==> src/rtl/display_decoder_mux.sv <==
// Scans four BCD digits onto a multiplexed 7-segment display, one digit per SCAN_DIV cycles.
// Inputs are shadowed once per frame; outputs are registered (1 cycle); no backpressure, counters never stall.
module display_decoder_mux #(
   parameter int SCAN_DIV  = 4,
   parameter int BLINK_DIV = 16
) (
   input  logic       clk,
   input  logic       reset,
   input  logic [3:0] min_tens,
   input  logic [3:0] min_ones,
   input  logic [3:0] sec_tens,
   input  logic [3:0] sec_ones,
   input  logic       blank_lz,
   input  logic       flash,
   input  logic       enablen,
   output logic [6:0] seg,
   output logic [3:0] an,
   output logic       dp,
   output logic       frame_sync
);

   localparam int SW = (SCAN_DIV  > 1) ? $clog2(SCAN_DIV)  : 1;
   localparam int BW = (BLINK_DIV > 1) ? $clog2(BLINK_DIV) : 1;

   logic [SW-1:0] sc;
   logic [1:0]    idx;
   logic [BW-1:0] bc;
   logic          phase;
   logic [3:0]    sh_digit [4];
   logic          sh_blank_lz;

   logic          sc_wrap;
   logic          frame_wrap;
   logic          blink_wrap;
   logic [3:0]    cur_digit;
   logic          digit_off;
   logic [6:0]    seg_nxt;
   logic [3:0]    an_nxt;
   logic          dp_nxt;

   assign sc_wrap    = (sc == SW'(SCAN_DIV - 1));
   assign frame_wrap = sc_wrap && (idx == 2'd3);
   assign blink_wrap = (bc == BW'(BLINK_DIV - 1));

   function automatic logic [6:0] decode(input logic [3:0] d);
      logic [6:0] s;
      case (d)
         4'd0:    s = 7'b1000000;
         4'd1:    s = 7'b1111001;
         4'd2:    s = 7'b0100100;
         4'd3:    s = 7'b0110000;
         4'd4:    s = 7'b0011001;
         4'd5:    s = 7'b0010010;
         4'd6:    s = 7'b0000010;
         4'd7:    s = 7'b1111000;
         4'd8:    s = 7'b0000000;
         4'd9:    s = 7'b0010000;
         default: s = 7'b0111111;
      endcase
      return s;
   endfunction

   // Shadow slot order matches anode order: slot 0 is sec_ones, slot 3 is min_tens.
   always_comb begin
      cur_digit = sh_digit[idx];
      digit_off = enablen || (flash && phase) ||
                  ((idx == 2'd3) && sh_blank_lz && (sh_digit[3] == 4'd0));
      an_nxt    = 4'hF;
      seg_nxt   = 7'h7F;
      dp_nxt    = 1'b1;
      if (!digit_off) begin
         an_nxt       = 4'hF;
         an_nxt[idx]  = 1'b0;
         seg_nxt      = decode(cur_digit);
         dp_nxt       = (idx != 2'd2);
      end
   end

   always_ff @(posedge clk) begin
      if (reset) begin
         sc          <= '0;
         idx         <= 2'd0;
         bc          <= '0;
         phase       <= 1'b0;
         sh_digit[0] <= 4'd0;
         sh_digit[1] <= 4'd0;
         sh_digit[2] <= 4'd0;
         sh_digit[3] <= 4'd0;
         sh_blank_lz <= 1'b0;
         seg         <= 7'h7F;
         an          <= 4'hF;
         dp          <= 1'b1;
         frame_sync  <= 1'b0;
      end else begin
         sc <= sc_wrap ? '0 : sc + SW'(1);
         if (sc_wrap) begin
            idx <= idx + 2'd1;
         end
         bc <= blink_wrap ? '0 : bc + BW'(1);
         // Phase is pinned low while not flashing so the display reappears immediately.
         if (!flash) begin
            phase <= 1'b0;
         end else if (blink_wrap) begin
            phase <= ~phase;
         end
         if (frame_wrap) begin
            sh_digit[0] <= sec_ones;
            sh_digit[1] <= sec_tens;
            sh_digit[2] <= min_ones;
            sh_digit[3] <= min_tens;
            sh_blank_lz <= blank_lz;
         end
         frame_sync <= frame_wrap;
         seg        <= seg_nxt;
         an         <= an_nxt;
         dp         <= dp_nxt;
      end
   end

endmodule

==> config.mk <==
export PLATFORM = ihp-sg13g2
export DESIGN_NAME = display_decoder_mux
export DESIGN_NICKNAME = d
export VERILOG_FILES = /design/src/rtl/display_decoder_mux.sv
export SDC_FILE = /design/constraint.sdc
export NUM_CORES = 1
export LEC_CHECK = 0
export ABC_CLOCK_PERIOD_IN_PS = 1110
export BUFFER_PORTS_ARGS = -buffer_cell sg13g2_buf_2
export CAP_MARGIN = 25
export CORE_MARGIN = 24
export CORE_UTILIZATION = 45
export CTS_CLUSTER_SIZE = 5
export DETAILED_ROUTE_END_ITERATION = 10
export PLACE_DENSITY = 0.71
export SLEW_MARGIN = 5
export SYNTH_ARGS = -nofsm -noshare
export SYNTH_HDL_FRONTEND = slang
export SYNTH_SLANG_ARGS = --single-unit
==> constraint.sdc <==
create_clock -name clk -period 1.11 [get_ports clk]
set_clock_uncertainty 0.05 [all_clocks]
set_input_delay 0.111 -clock clk [delete_from_list [all_inputs] [get_ports clk]]
set_output_delay 0.111 -clock clk [all_outputs]
set_load 0.02 [all_outputs]
# Word-level counts from Yosys, hierarchy flattened

Memory sizes are Yosys's and may differ from the RTL's. A register that Yosys moved wholly into a read port is not among the register bits.
Index checks and enable logic that the tools add are counted.

Output and inout bits: 13
ROM bits: 112
Input port bits: 21
Flip-flop bits (word level): 16
Memories kept: 2
Memory bits (writable): 16
Logic and storage cells: 51

Memory list:

| name             | words | width | read ports | clocked after Yosys merged registers in | wr ports | line | RTL |
|---|---|---|---|---|---|---|---|
| (name not given) | 16    | 7     | 1          | 1                                       | 0        | 47   | `case (d)` |
| sh_digit         | 4     | 4     | 2          | 1                                       | 4        | 29   | `logic [3:0] sh_digit [4];` |

$lt $le $gt $ge: 2
Bitwise operators: 7
Reductions and logical operators: 12
$add $sub $neg: 3
Equal/unequal tests: 4
Mux-type cells: 13

Operator list:

| operator              | count |
|---|---|
| $mux W4               | 4 |
| $reduce_or A2 Y1      | 4 |
| $mux W1               | 6 |
| $logic_and A1 B1 Y1   | 5 |
| $add A2 B1 Y2 const B | 2 |
| $add A4 B1 Y4 const B | 1 |
| $eq A2 B2 Y1 const B  | 2 |
| $eq A4 B4 Y1 const B  | 1 |
| $logic_not A4 Y1      | 1 |
| $mux W2               | 2 |
| $not A4 Y4            | 1 |
| $or A1 B1 Y1          | 4 |
| $lt A2 B3 Y1 const B  | 1 |
| $demux W1 S2          | 1 |
| $ge A2 B1 Y1 const B  | 1 |
| $logic_or A1 B1 Y1    | 2 |
| $ne A2 B2 Y1 const B  | 1 |
| $not A1 Y1            | 2 |

# Depth between registers and ports, before layout

Gate-level depths: netlist of the first run.

Word-level depth: 6
Mapped depth: 6
Depth with buffers taken out: 4

# Least setup slack after synthesis of the first run

OpenSTA, ideal clock, no wires.

Path kind: register to register
Start point: register (tool-made name)
End point: register seg[3]
Arrival time: 0.866 ns
Slack: 0.057 ns
Library setup time: 0.137 ns
Cell stages (with the launch flop): 6
Data required time: 0.923 ns
Path buffers: 1
Clock period less this slack: 1.053 ns
Cell sequence: dfrbpq_1 > buf_8 > mux4_1 > or2_1 > a22oi_1 > nand3_1

RTL lines:

| what             | line | RTL |
|---|---|---|
| end: declaration | 16   | `output logic [6:0] seg,` |

==> results.txt, run 1 <==
The synthesis-to-layout area growth is 30.8%. The via count of the first global-routing pass came to between 1000 and 1500. The highest net fanout along the worst path is 5. After detailed routing, the average wire length per cell comes to around 19 um.

The first global-routing pass estimated 8490 um of wire. The synthesized design spends more area on one cell type than any other, namely sg13g2_dfrbpq_1. The max-fanout violation count is 0. The layout filler cell count came out at 365. In this run, distinct cell masters in the synthesized netlist total 22. TritonCTS built the clock tree. For this configuration, the core starts out at a cell density of 48.4%. In this run, CTS created clock tree buffers numbering 9. The number of port buffers is 33.

From bottom edge to top edge, the die measures 133 um. The max-capacitance violation count came out at 0. The area of the core is between 6000 and 7000 um^2. Setup violations remaining at the end of the flow were counted as 0. By count the netlist is led by sg13g2_dfrbpq_1 (40), sg13g2_nand2_1 (39), sg13g2_a21oi_1 (20). The final hold violation count is 0. The standard-cell row count is 21. The capturing element of the worst setup path is seg[2]. The floorplan step defined a die boundary enclosing 17700 um^2. Together, buffers and inverters on the worst path number 1.

The data arrival time of the worst path is 1.11 ns. In the post-synthesis netlist, the cell with the most instances is sg13g2_dfrbpq_1. The H-tree generated during clock tree synthesis spans 3 levels. The yosys synthesis warning count came out at 1. The worst ir drop on vdd is roughly 8.3 mV. At the pin with the least slew margin, the transition time is 0.321 ns. STA classifies the critical path startpoint as a register. The maximum number of pins on one net before global-route repair came out at 9.

The fraction of synthesized cell area taken by the top area cell type came out at roughly three fifths. In the global route stage, overall resource usage came out at between 4 and 5%. The clock edge transition at the registers on the reported setup and hold paths came out at roughly 0.040 ns. The run finished with clean final reports. The flip-flop and latch count after synthesis came out at 40. The critical path is of the register to register type. The number of antenna diodes in the final layout is 0.

Setup repair after global routing could not meet its margin everywhere. Among all stages on the critical path, the largest delay is contributed by sg13g2_mux4_1. The initial detailed-routing violation count is 56.

The vias after detailed routing is between 1000 and 1500. The most used flip-flop cell after synthesis is sg13g2_dfrbpq_1. In this run the worst hold path is classified as primary input to register. After global routing the overflow that remains totals 0. The data required time of the worst path came out at ~1.2 ns. The half-perimeter wire length after detailed placement is 4000 um. The power per unit of standard cell area is 638 nW/um^2. Clock tree synthesis found a total of 40 sinks.

The static leakage is 0.171 uW. The number of nets with antenna violations after routing is 0. Traced cell by cell, the critical path runs through mux4_1 -> or2_1 -> buf_1 -> o21ai_1 -> nand2_1.

Grouping stages by cell kind, the critical path spends the most delay in multiplexers. The number of placed cells counting well taps came out at 254. The synthesized instance count is 177.

The clock period minus final worst setup slack came out at between 1 and 1.5 ns. The sequential-to-total area share from yosys stat is 60.3%. The total length of routed wires came out at 5420 um. By area the synthesized netlist is led by sg13g2_dfrbpq_1 (60%), sg13g2_nand2_1 (8.7%), sg13g2_a21oi_1 (5.6%). For the worst flop-to-flop path, the logic depth is 5. The largest single stage delay on the critical path is ~0.29 ns. The final count of pins violating max slew is 0. The longest clock path from root to sink contains 2 buffers. The pre-antenna-repair detailed-routing pass consisted of 4 iterations. The number of top-level pins is 34. After detailed routing, the number of remaining DRC violations is 0. Dividing the detail-routed via count by the number of cells gives 5.07. The remaining max-slew budget at the tightest pin came out at roughly 87%.

The number of antenna violations at the first check in global routing is 0. The post-synthesis cell area is roughly 3200 um^2. The critical path runs through a total of 5 cells. The clock latency reported for the late side of the worst-skew pair came out at 0.23 ns. The launch instance of the worst min-delay path is min_tens[1]. The finished layout holds 281 standard cells, fillers aside. The worst-case hold slack is ~0.0094 ns.

The synthesized area divided by synthesized cell count is roughly 18 um^2. The cell at the root of the clock tree is sg13g2_buf_4. The flow inserted 0 tap cells. The timing-limited maximum frequency is 0.941 GHz.

The period utilization is 95.7%. The final weighted congestion of routability-driven global placement is 0.498. The post-layout net count is 304. In the final layout, the share of cells above drive strength 1 is roughly 17%. The critical path endpoint category is a register. The register-to-register path setup slack is 0.05 ns. The endpoint identified for the worst register-to-register timing path is seg[2]. The horizontal die dimension is between 100 and 150 um.
## tightest hold or removal path: stages
cell	delay, ns
sg13g2_buf_2	0.06
sg13g2_nand2_1	0.03
sg13g2_a21oi_1	0.05
## placed cells by master (no fill, tap or decap), drive strengths merged
master        n
and2          2
a22oi         1
xor2          5
dfrbpq       40
tiehi        40
nand3         6
nand2        39
o21ai         7
buf          61
nand4         1
dlygate4sd3  14
or2           2
nor2         19
nor3          5
xnor2         3
inv           5
mux4          4
a21oi        20
nor2b         3
nand2b        4
## state kept, by name (all words and copies together) (netlist names), named ones only
name / flops
sh_digit: 16
seg: 7
bc: 4
an: 3
idx: 2
sc: 2
dp: 1
frame_sync: 1
phase: 1
sh_blank_lz: 1
## cells by family after synthesis
group           share of synthesized area (%)
flops                                    60.3
mux                                      4.69
simple gates                             19.6
buf+inv                                  3.74
xor+xnor                                 3.58
other cells                             0.223
compound gates                           7.88
## power breakdown
group	internal [uW]	total [uW]	switching [uW]
clock network	297	607	310
logic	82.2	143	60.7
registers	1950	1960	16.3
total	2320	2710	387
## through the flow
stage	setup TNS (ns)	area [um^2]	setup WS, ns	utilization [%]	power (uW)
finish	0	4250	0.0472	63.3	2710
global route	-0.0275	4250	-0.0195	63.3	2810
CTS	0	4120	0.0279	61.5	2710
detailed placement	-0.0464	3840	-0.0367	57.3	2090
global placement	0	3840	0.00274	57.3	2090
floorplan	0	3530	0.0572	-	2050
## worst min-delay path by stage
stage | end | cells after the start
3_5_place_dp | bc[1] | 2
6_report | sh_digit[3][1] | 3
5_1_grt | sh_digit[3][1] | 3
3_3_place_gp | phase | 3
4_1_cts | phase | 3
2_1_floorplan | phase | 2
## metal layers
layer / wire length [um] / part of all wire (%) / global-route usage (%) / up-vias
Metal1: - / - / - / 786
Metal2: 2910 / 54 / 10.8 / 618
Metal3: 2420 / 45 / 7.20 / 20
Metal4: 79 / 1.5 / 0 / 0
Metal5: 0 / 0 / 0 / -
## timing repair
item	4_1_cts	5_1_grt
endpoints found under the setup margin	6	9
pin swaps	0	2
resized for setup	1	3
hold buffers	9	5
setup buffers	0	4
hold endpoints to repair	10	5
## area by class of cell
class                      instances  area (um^2)  share of cell area, %
sequential                        40         1960                   46.2
multi-input combinational        121         1160                   27.3
timing repair buffer              66          679                   16.0
inverter                           5         27.2                  0.641
tie                               40          290                   6.83
clock buffer                       9          131                   3.08
Note: power is estimated with default switching activity, not from simulation.
==> run 2: changes to the inputs <==
ABC_AREA = 1   (was default)
ABC_CLOCK_PERIOD_IN_PS = default   (was 1110)
PLACE_DENSITY = 0.7   (was 0.71)
==> results.txt, run 2 <==
The internal portion of the total power is 2320 uW. The buffer count from post-CTS setup fixing is 0. The register-to-register path setup slack came out at roughly 0.12 ns. The starting utilization of the core area came out at a little under half. The largest register by flop count is sh_digit. The deepest clock path buffer count is 2. The accumulated negative setup slack is 0 ns. The data arrival time of the worst path came out at ~1.1 ns. The tapcell count is 0. Sorting the synthesized cells by area gives the leading types as sg13g2_dfrbpq_1 (57%), sg13g2_nand2_1 (11%), sg13g2_o21ai_1 (4.5%). The amount of wire on Metal4 after detailed routing came out at ~70 um.

The number of top-level pins came out at 34. The final standard cell area without fillers is 4410 um^2. The total die area came out at 18400 um^2. Sequential cells burn 72.0% of the power. For this run, the post-layout net count is approximately 330. The detailed-routing wirelength on Metal2 came out at a little under 3000 um.

The number of clock buffers inserted by TritonCTS came out at 9. The synthesized instance count is 212. The synthesized area divided by synthesized cell count came out at 16.3 um^2. The clock latency reported for the late side of the worst-skew pair is 0.23 ns.

The switching share of power is 14.4%. In the final layout, the registers with the most flip-flops are sh_digit (16), seg (7), bc (4). The final hold violation count came out at 0. The total clock sinks is 40. The number of optimization iterations in the first detailed-route pass came out at 4. After detailed placement, the design holds a cell count of between 200 and 300.

The CTS tree is built. Routability-driven placement finished with a final weighted congestion of 0.464. The critical path endpoint category is a register.

The via count of the first global-routing pass is approximately 1500. For this run, the leading register cell type out of synthesis is sg13g2_dfrbpq_1. The routed via count divided by cell count came out at 4.66.

The amount of wire on Metal3 after detailed routing came out at 2410 um. The power per unit of standard cell area is around 600 nW/um^2. The endpoint of the worst register-to-register path is seg[1]. The number of port buffers came out at 33.

In this run the most critical hold path is launched from min_tens[1]. The transition time at the pin with the least slew margin came out at 0.168 ns. The repair_antennas step left the layout with diodes totalling 0. By startpoint and endpoint, the worst setup path is classified as primary input to register. The worst hold path terminates at sh_digit[3][1]. The number of antenna violations at the first check in global routing came out at 0.

The reported net switching power is 391 uW. Sorting the synthesized cells by how often they occur yields sg13g2_nand2_1 (54), sg13g2_dfrbpq_1 (40), sg13g2_inv_1 (27). Excluding fillers, the count of instances in the completed layout stands at 311. The fraction of final layout cells sized beyond drive strength 1 is 23.2%.

The clock period minus final worst setup slack is 1.04 ns. The cell at the root of the clock tree is sg13g2_buf_4. Combinational cells account for about 6% of the total power. Counting cells, the worst reg-to-reg path comes to 9. The standard-cell row count came out at 22. The vias after detailed routing came out at 1448.

The static leakage came out at 0.197 uW. The fraction of synthesized cell area taken by the top area cell type is 56.7%. The worst hold path was traced through 3 stages. sg13g2_nand2_1 is the most common cell in the netlist. The count of H-tree levels built during CTS came out at 3. The worst ir drop on vdd is 7.65 mV. Leaving out fill and tap cells, the most frequent cell in the layout is sg13g2_nand2_1. The final routed DRC violation total came out at 0. The yosys synthesis warning count came out at 1. The distinct cell type count of the synthesized netlist came out at 24. The flow ran to the end, and the final reports show no timing, DRC or antenna violations. In this run the worst path has a maximum fanout of 7. The remaining max-slew budget at the tightest pin is 93.3%. The count of endpoints failing setup in the final report came out at 0.

The total length of routed wires is 5430 um. Relative to the synthesized area, the layout overhead comes to 27.6%. The final count of pins violating max slew came out at 0.

The nature of the critical path startpoint is a primary input. Max-cap violations in this run came to 0. The half-perimeter wire length after detailed placement is 4090 um.

The tightest min-delay check is of the primary input to register type. The post-detailed-placement cell area came out at approximately 4000 um^2. The number of nets with antenna violations after routing is 0. Of the synthesized area, sequential elements account for 56.7%. The first global-routing pass estimated 8530 um of wire. The data required time of the worst path is around 1.2 ns. The horizontal die dimension is 136 um. Entering global routing, the biggest net connects 9 pins. The timing-limited maximum frequency is approximately 0.96 GHz. The clock edge transition at the registers on the reported setup and hold paths is 0.04 ns.

The clock group share of total power came out at a little over a fifth. In the global route stage, overall resource usage came out at 4.35%. Final hold analysis gives a worst-case slack of 0.0273 ns.

Summed over all layers, the global routing overflow is 0. The max-fanout violation count came to 0. The flip-flop and latch count after synthesis is 40. The initial detailed-routing violation count came out at 72.

The die extent in y is 136 um. The routed wirelength normalized by instance count is 17.5 um. The period utilization came out at 93.8%. The total power after layout came out at roughly 2700 uW.

sg13g2_dfrbpq_1 takes more of the synthesized area than any other cell. The top cell types in the final layout, fill and taps aside, are sg13g2_nand2_1 (54), sg13g2_tiehi (40), sg13g2_dfrbpq_1 (39), sg13g2_buf_2 (34), sg13g2_inv_1 (27). The post-synthesis cell area came out at 3460 um^2. The area of the core is 7260 um^2.

The flip-flop count of the largest register after layout came out at 16.
## run 2: changes by cell type after synthesis, sizes merged, moves of 4 or more
cell   before  now
a21oi      20    4
buf        10    5
inv         5   31
mux4        4    0
nand2      39   64
nand3       6   14
nor2b       3    8
o21ai       7   17
xor2        5    0
## run 2: worst max-delay path, cell delays in order
cell and delay [ns]:
sg13g2_dlygate4sd3_1 0.37, sg13g2_buf_2 0.08, sg13g2_a21oi_1 0.08, sg13g2_nand2_1 0.07
sg13g2_a21oi_2 0.16, sg13g2_buf_1 0.14, sg13g2_nand3_1 0.08
## run 2: cell families after synthesis
group | count (synthesis) | share of synthesized area (%)
compound gates | 21 | 5.83
other cells | 1 | 0.210
xor+xnor | 1 | 0.420
buf+inv | 36 | 9.29
simple gates | 113 | 27.6
flops | 40 | 56.7
## run 2: area by class of cell
| cell class | instances | area, um^2 |
|---|---|---|
| clock buffers | 9 | 131 |
| fillers | 407 | 2850 |
| inverters | 31 | 207 |
| multi-input cells | 135 | 1170 |
| flip-flops and latches | 40 | 1960 |
| tie cells | 40 | 290 |
| repair buffers | 56 | 653 |
## run 2: worst max path at each step
stage / start / end / slack [ns] / cells past startpoint
after floorplan: register / seg[5] / 0.21 / 9
after global placement: register / seg[1] / 0.09 / 9
after detailed placement: register / seg[1] / 0.08 / 9
after CTS: register / seg[1] / 0.07 / 9
after global routing: flash / an[1] / -0.008 / 7
final: flash / an[1] / 0.07 / 7
## run 2: timing repair
action / CTS / global route
resized for setup: 0 / 1
endpoints found under the hold margin: 12 / 5
setup endpoints to repair: 0 / 4
hold buffers: 12 / 5
## run 2: through the flow
stage                     setup WS, ns  util [%]
after floorplan                  0.210         -
after global placement          0.0889      55.1
after detailed placement        0.0781      55.1
after CTS                       0.0660      59.6
after global routing          -0.00827      60.7
final                           0.0691      60.7
## run 2: layer usage
metal	share of wire, %	track usage (%)	up-vias
Metal1	-	-	847
Metal5	0	0	-
Metal4	1.3	0	0
Metal3	44	6.99	12
Metal2	54	10.9	589
## run 2: power groups by stage
| stage | registers, uW | logic (uW) | clock network [uW] |
|---|---|---|---|
| after CTS | 1950 | 150 | 630 |
| after floorplan | 1980 | 79.3 | 0 |
| after detailed placement | 1980 | 124 | 0 |
| final | 1960 | 163 | 597 |
| after global placement | 1980 | 123 | 0 |
| after global routing | 1960 | 181 | 680 |
==> run 3: changes to the inputs <==
--- a/config.mk
+++ b/config.mk
@@ -7,5 +7,5 @@
 export LEC_CHECK = 0
 export ABC_AREA = 1
-export BUFFER_PORTS_ARGS = -buffer_cell sg13g2_buf_2
+export BUFFER_PORTS_ARGS = -buffer_cell sg13g2_buf_1
 export CAP_MARGIN = 25
 export CORE_MARGIN = 24
@@ -13,5 +13,5 @@
 export CTS_CLUSTER_SIZE = 5
 export DETAILED_ROUTE_END_ITERATION = 10
-export PLACE_DENSITY = 0.7
+export PLACE_DENSITY = 0.77
 export SLEW_MARGIN = 5
 export SYNTH_ARGS = -nofsm -noshare
--- a/constraint.sdc
+++ b/constraint.sdc
@@ -3,3 +3,3 @@
 set_input_delay 0.111 -clock clk [delete_from_list [all_inputs] [get_ports clk]]
 set_output_delay 0.111 -clock clk [all_outputs]
-set_load 0.02 [all_outputs]
+set_load 0.01 [all_outputs]
==> results.txt, run 3 (synthesis gave the netlist of run 2 again) <==
The flow ran to the end, and the final reports show no timing, DRC or antenna violations. After routing the design area is 4260 um^2. The data arrival time of the worst path came out at just over 1 ns. The tapcell count is 0.

sh_digit holds more flip-flops than any other register. Summed over all nets, the half-perimeter wirelength after detailed placement is 4170 um. The final routed DRC violation total came out at 0. The startpoint of the lowest-slack register-to-register path is idx[0]. In this run the static leakage power is about 0.21 uW. The clock latency reported for the late side of the worst-skew pair is 0.22 ns. The number of optimization iterations in the first detailed-route pass came out at 4.

In this run the count of I/O pins placed on the die edge is 34. The via count of the first global-routing pass is 1497. The final antenna diode count is 0. The endpoint of the worst register-to-register path is sh_digit[2][3].

The post-detailed-placement cell area came out at 3940 um^2. The nature of the critical path startpoint is a register. The worst ir drop on vdd is approximately 7 mV. Routability-driven placement finished with a final weighted congestion of approximately 0.48.

The number of cell instances on the worst register-to-register path is 6. The global route total overflow is 0. After detailed routing, the number of vias per cell comes to 4.65. The path class of the tightest hold or removal check is primary input to register.

The max-capacitance violation count came out at 0. The flip-flop count of the largest register after layout came out at 16. The area of the core is 7260 um^2.

The power per unit of standard cell area is approximately 630 nW/um^2. The deepest clock path buffer count came out at 2. The max-fanout violation count is 0. The final count of pins violating max slew came out at 0.

At the pin with the least slew margin, the transition time is ~0.17 ns. The fraction of final layout cells sized beyond drive strength 1 is 13.4%. The accumulated negative setup slack came out at 0 ns. The area of combinational cells with multiple inputs is 1180 um^2.

The routed wirelength normalized by instance count came out at 16.8 um. In this run the tool buffered the top-level ports with 33 buffer cells. The slowest stage of the critical path is the sg13g2_dfrbpq_1 cell. The CTS tree is built.

The total clock sinks came out at 40. The number of clock buffers inserted by TritonCTS is 9. The startpoint identified for the worst hold timing path is sec_ones[2]. The standard-cell row count came out at 22. The amount of wire on Metal3 after detailed routing came out at 2320 um. The die extent in y came out at between 100 and 150 um. Leaving out fill and tap cells, the most frequent cells in the layout are sg13g2_nand2_1 (52), sg13g2_tiehi (40), sg13g2_dfrbpq_1 (39), sg13g2_buf_1 (37), sg13g2_inv_1 (27). The first global-routing pass estimated 8400 um of wire. The timing-limited maximum frequency came out at approximately 1 GHz. The path with the worst hold slack has its endpoint at sh_digit[0][2]. Leaving out fill and tap cells, the most frequent cell in the layout is sg13g2_nand2_1. The total length of routed wires is 5170 um. The count of endpoints failing setup in the final report is 0. The critical path is of the register to register type. The amount of wire on Metal4 after detailed routing came out at around 30 um.

The number of cells traversed by the worst hold path came out at 3. The post-layout net count came out at 330. The largest registers in the layout are sh_digit (16), seg (7), bc (4).

The final hold violation count is 0. The initial detailed-routing violation count came out at 52. The worst setup path is captured at a register.

The worst stage delay on the critical path came out at 0.23 ns. Dividing the final minimum period by the clock period gives 89.1%. Clock-pin slew was measured on the worst setup and hold paths at ~0.040 ns.

The setup check on the worst reg-to-reg path leaves a slack of 0.12 ns. Global routing consumed, over all layers together, 4.27% of the routing resources. The area taken by flip-flops and latches came out at about 2000 um^2. Walking the worst path, the cells encountered are nand2_2 -> nor2_2 -> nand2_2 -> buf_2 -> buf_2 -> o21ai_1. The layout filler cell count came out at 398. The clock period minus final worst setup slack is 0.989 ns.

The die covers 18400 um^2. The detailed-routing wirelength on Metal2 is 2820 um. The cell sitting at the root of the clock tree is a sg13g2_buf_4. The data required time of the worst path came out at 1.15 ns.

In this run the post-CTS setup repair buffer count came out at 0. The remaining max-slew budget at the tightest pin is 93.4%. The count of H-tree levels built during CTS came out at 3.

The maximum number of pins on one net before global-route repair came out at 9. Once the floorplan was initialized, standard cells occupied 47.6% of the core. The number of nets with antenna violations after routing is 0.

The horizontal die dimension came out at 136 um. The highest net fanout along the worst path is 8. The vias after detailed routing came out at 1429. The number of antenna violations at the first check in global routing came out at 0. Setup repair after global routing left no endpoint under its margin.

Compared with the post-synthesis result, the final layout area differs by 23.4%.
-- run 3: layout make-up --
cell class	instances	area share, %
Clock buffer	9	3.06
Inverter	31	4.85
Multi-Input combinational cell	135	27.6
Sequential cell	40	46.0
Tie cell	40	6.81
Timing Repair Buffer	52	11.7
-- run 3: layer usage --
layer   share of wire [%]  vias to the layer above  global-route usage [%]
Metal5                  0                        -                       0
Metal4               0.58                        0                       0
Metal3                 45                       10                    6.83
Metal2                 54                      580                    10.7
Metal1                  -                      839                       -
-- run 3: timing repair --
action / in CTS / in global routing
hold buffers: 8 / 3
setup endpoints to repair: 0 / 11
hold endpoints to repair: 8 / 3
resized for setup: 0 / 4
-- run 3: report_power, final --
part	internal [uW]	switching (uW)
clock network	296	289
registers	1950	10.4
logic	61.3	72.3
-- run 3: worst max-delay path by stage --
| stage | from | end | slack (ns) | cells after the start |
|---|---|---|---|---|
| floorplan | register | seg[5] | 0.21 | 9 |
| detailed placement | idx[0] | sh_digit[2][3] | 0.04 | 6 |
| finish | idx[0] | sh_digit[2][3] | 0.12 | 6 |
| CTS | idx[0] | sh_digit[2][3] | 0.02 | 6 |
| global route | sc[0] | sh_digit[2][3] | 0.02 | 6 |
| global placement | register | seg[1] | 0.13 | 9 |
-- run 3: stage by stage --
stage | std cells | hold slack (ns) | worst slack, ns | util [%] | power (uW)
after global placement | 286 | 0.210 | 0.135 | 54.2 | 2080
after detailed placement | 287 | 0.213 | 0.0369 | 54.3 | 2090
after global routing | 307 | 0.00627 | 0.0198 | 58.7 | 2780
after CTS | 304 | 0.00137 | 0.0235 | 57.9 | 2690
after floorplan | 251 | 0.160 | 0.210 | - | 2060
final | 307 | 0.0142 | 0.121 | 58.7 | 2670
-- run 3: worst max-delay path, delay by kind of cell, from the launching register on --
family	cells	cell delay (ns)
and+or+nand+nor	3	0.28
DFF	1	0.23
buffers and inverters	2	0.21
AOI/OAI and AO/OA	1	0.09
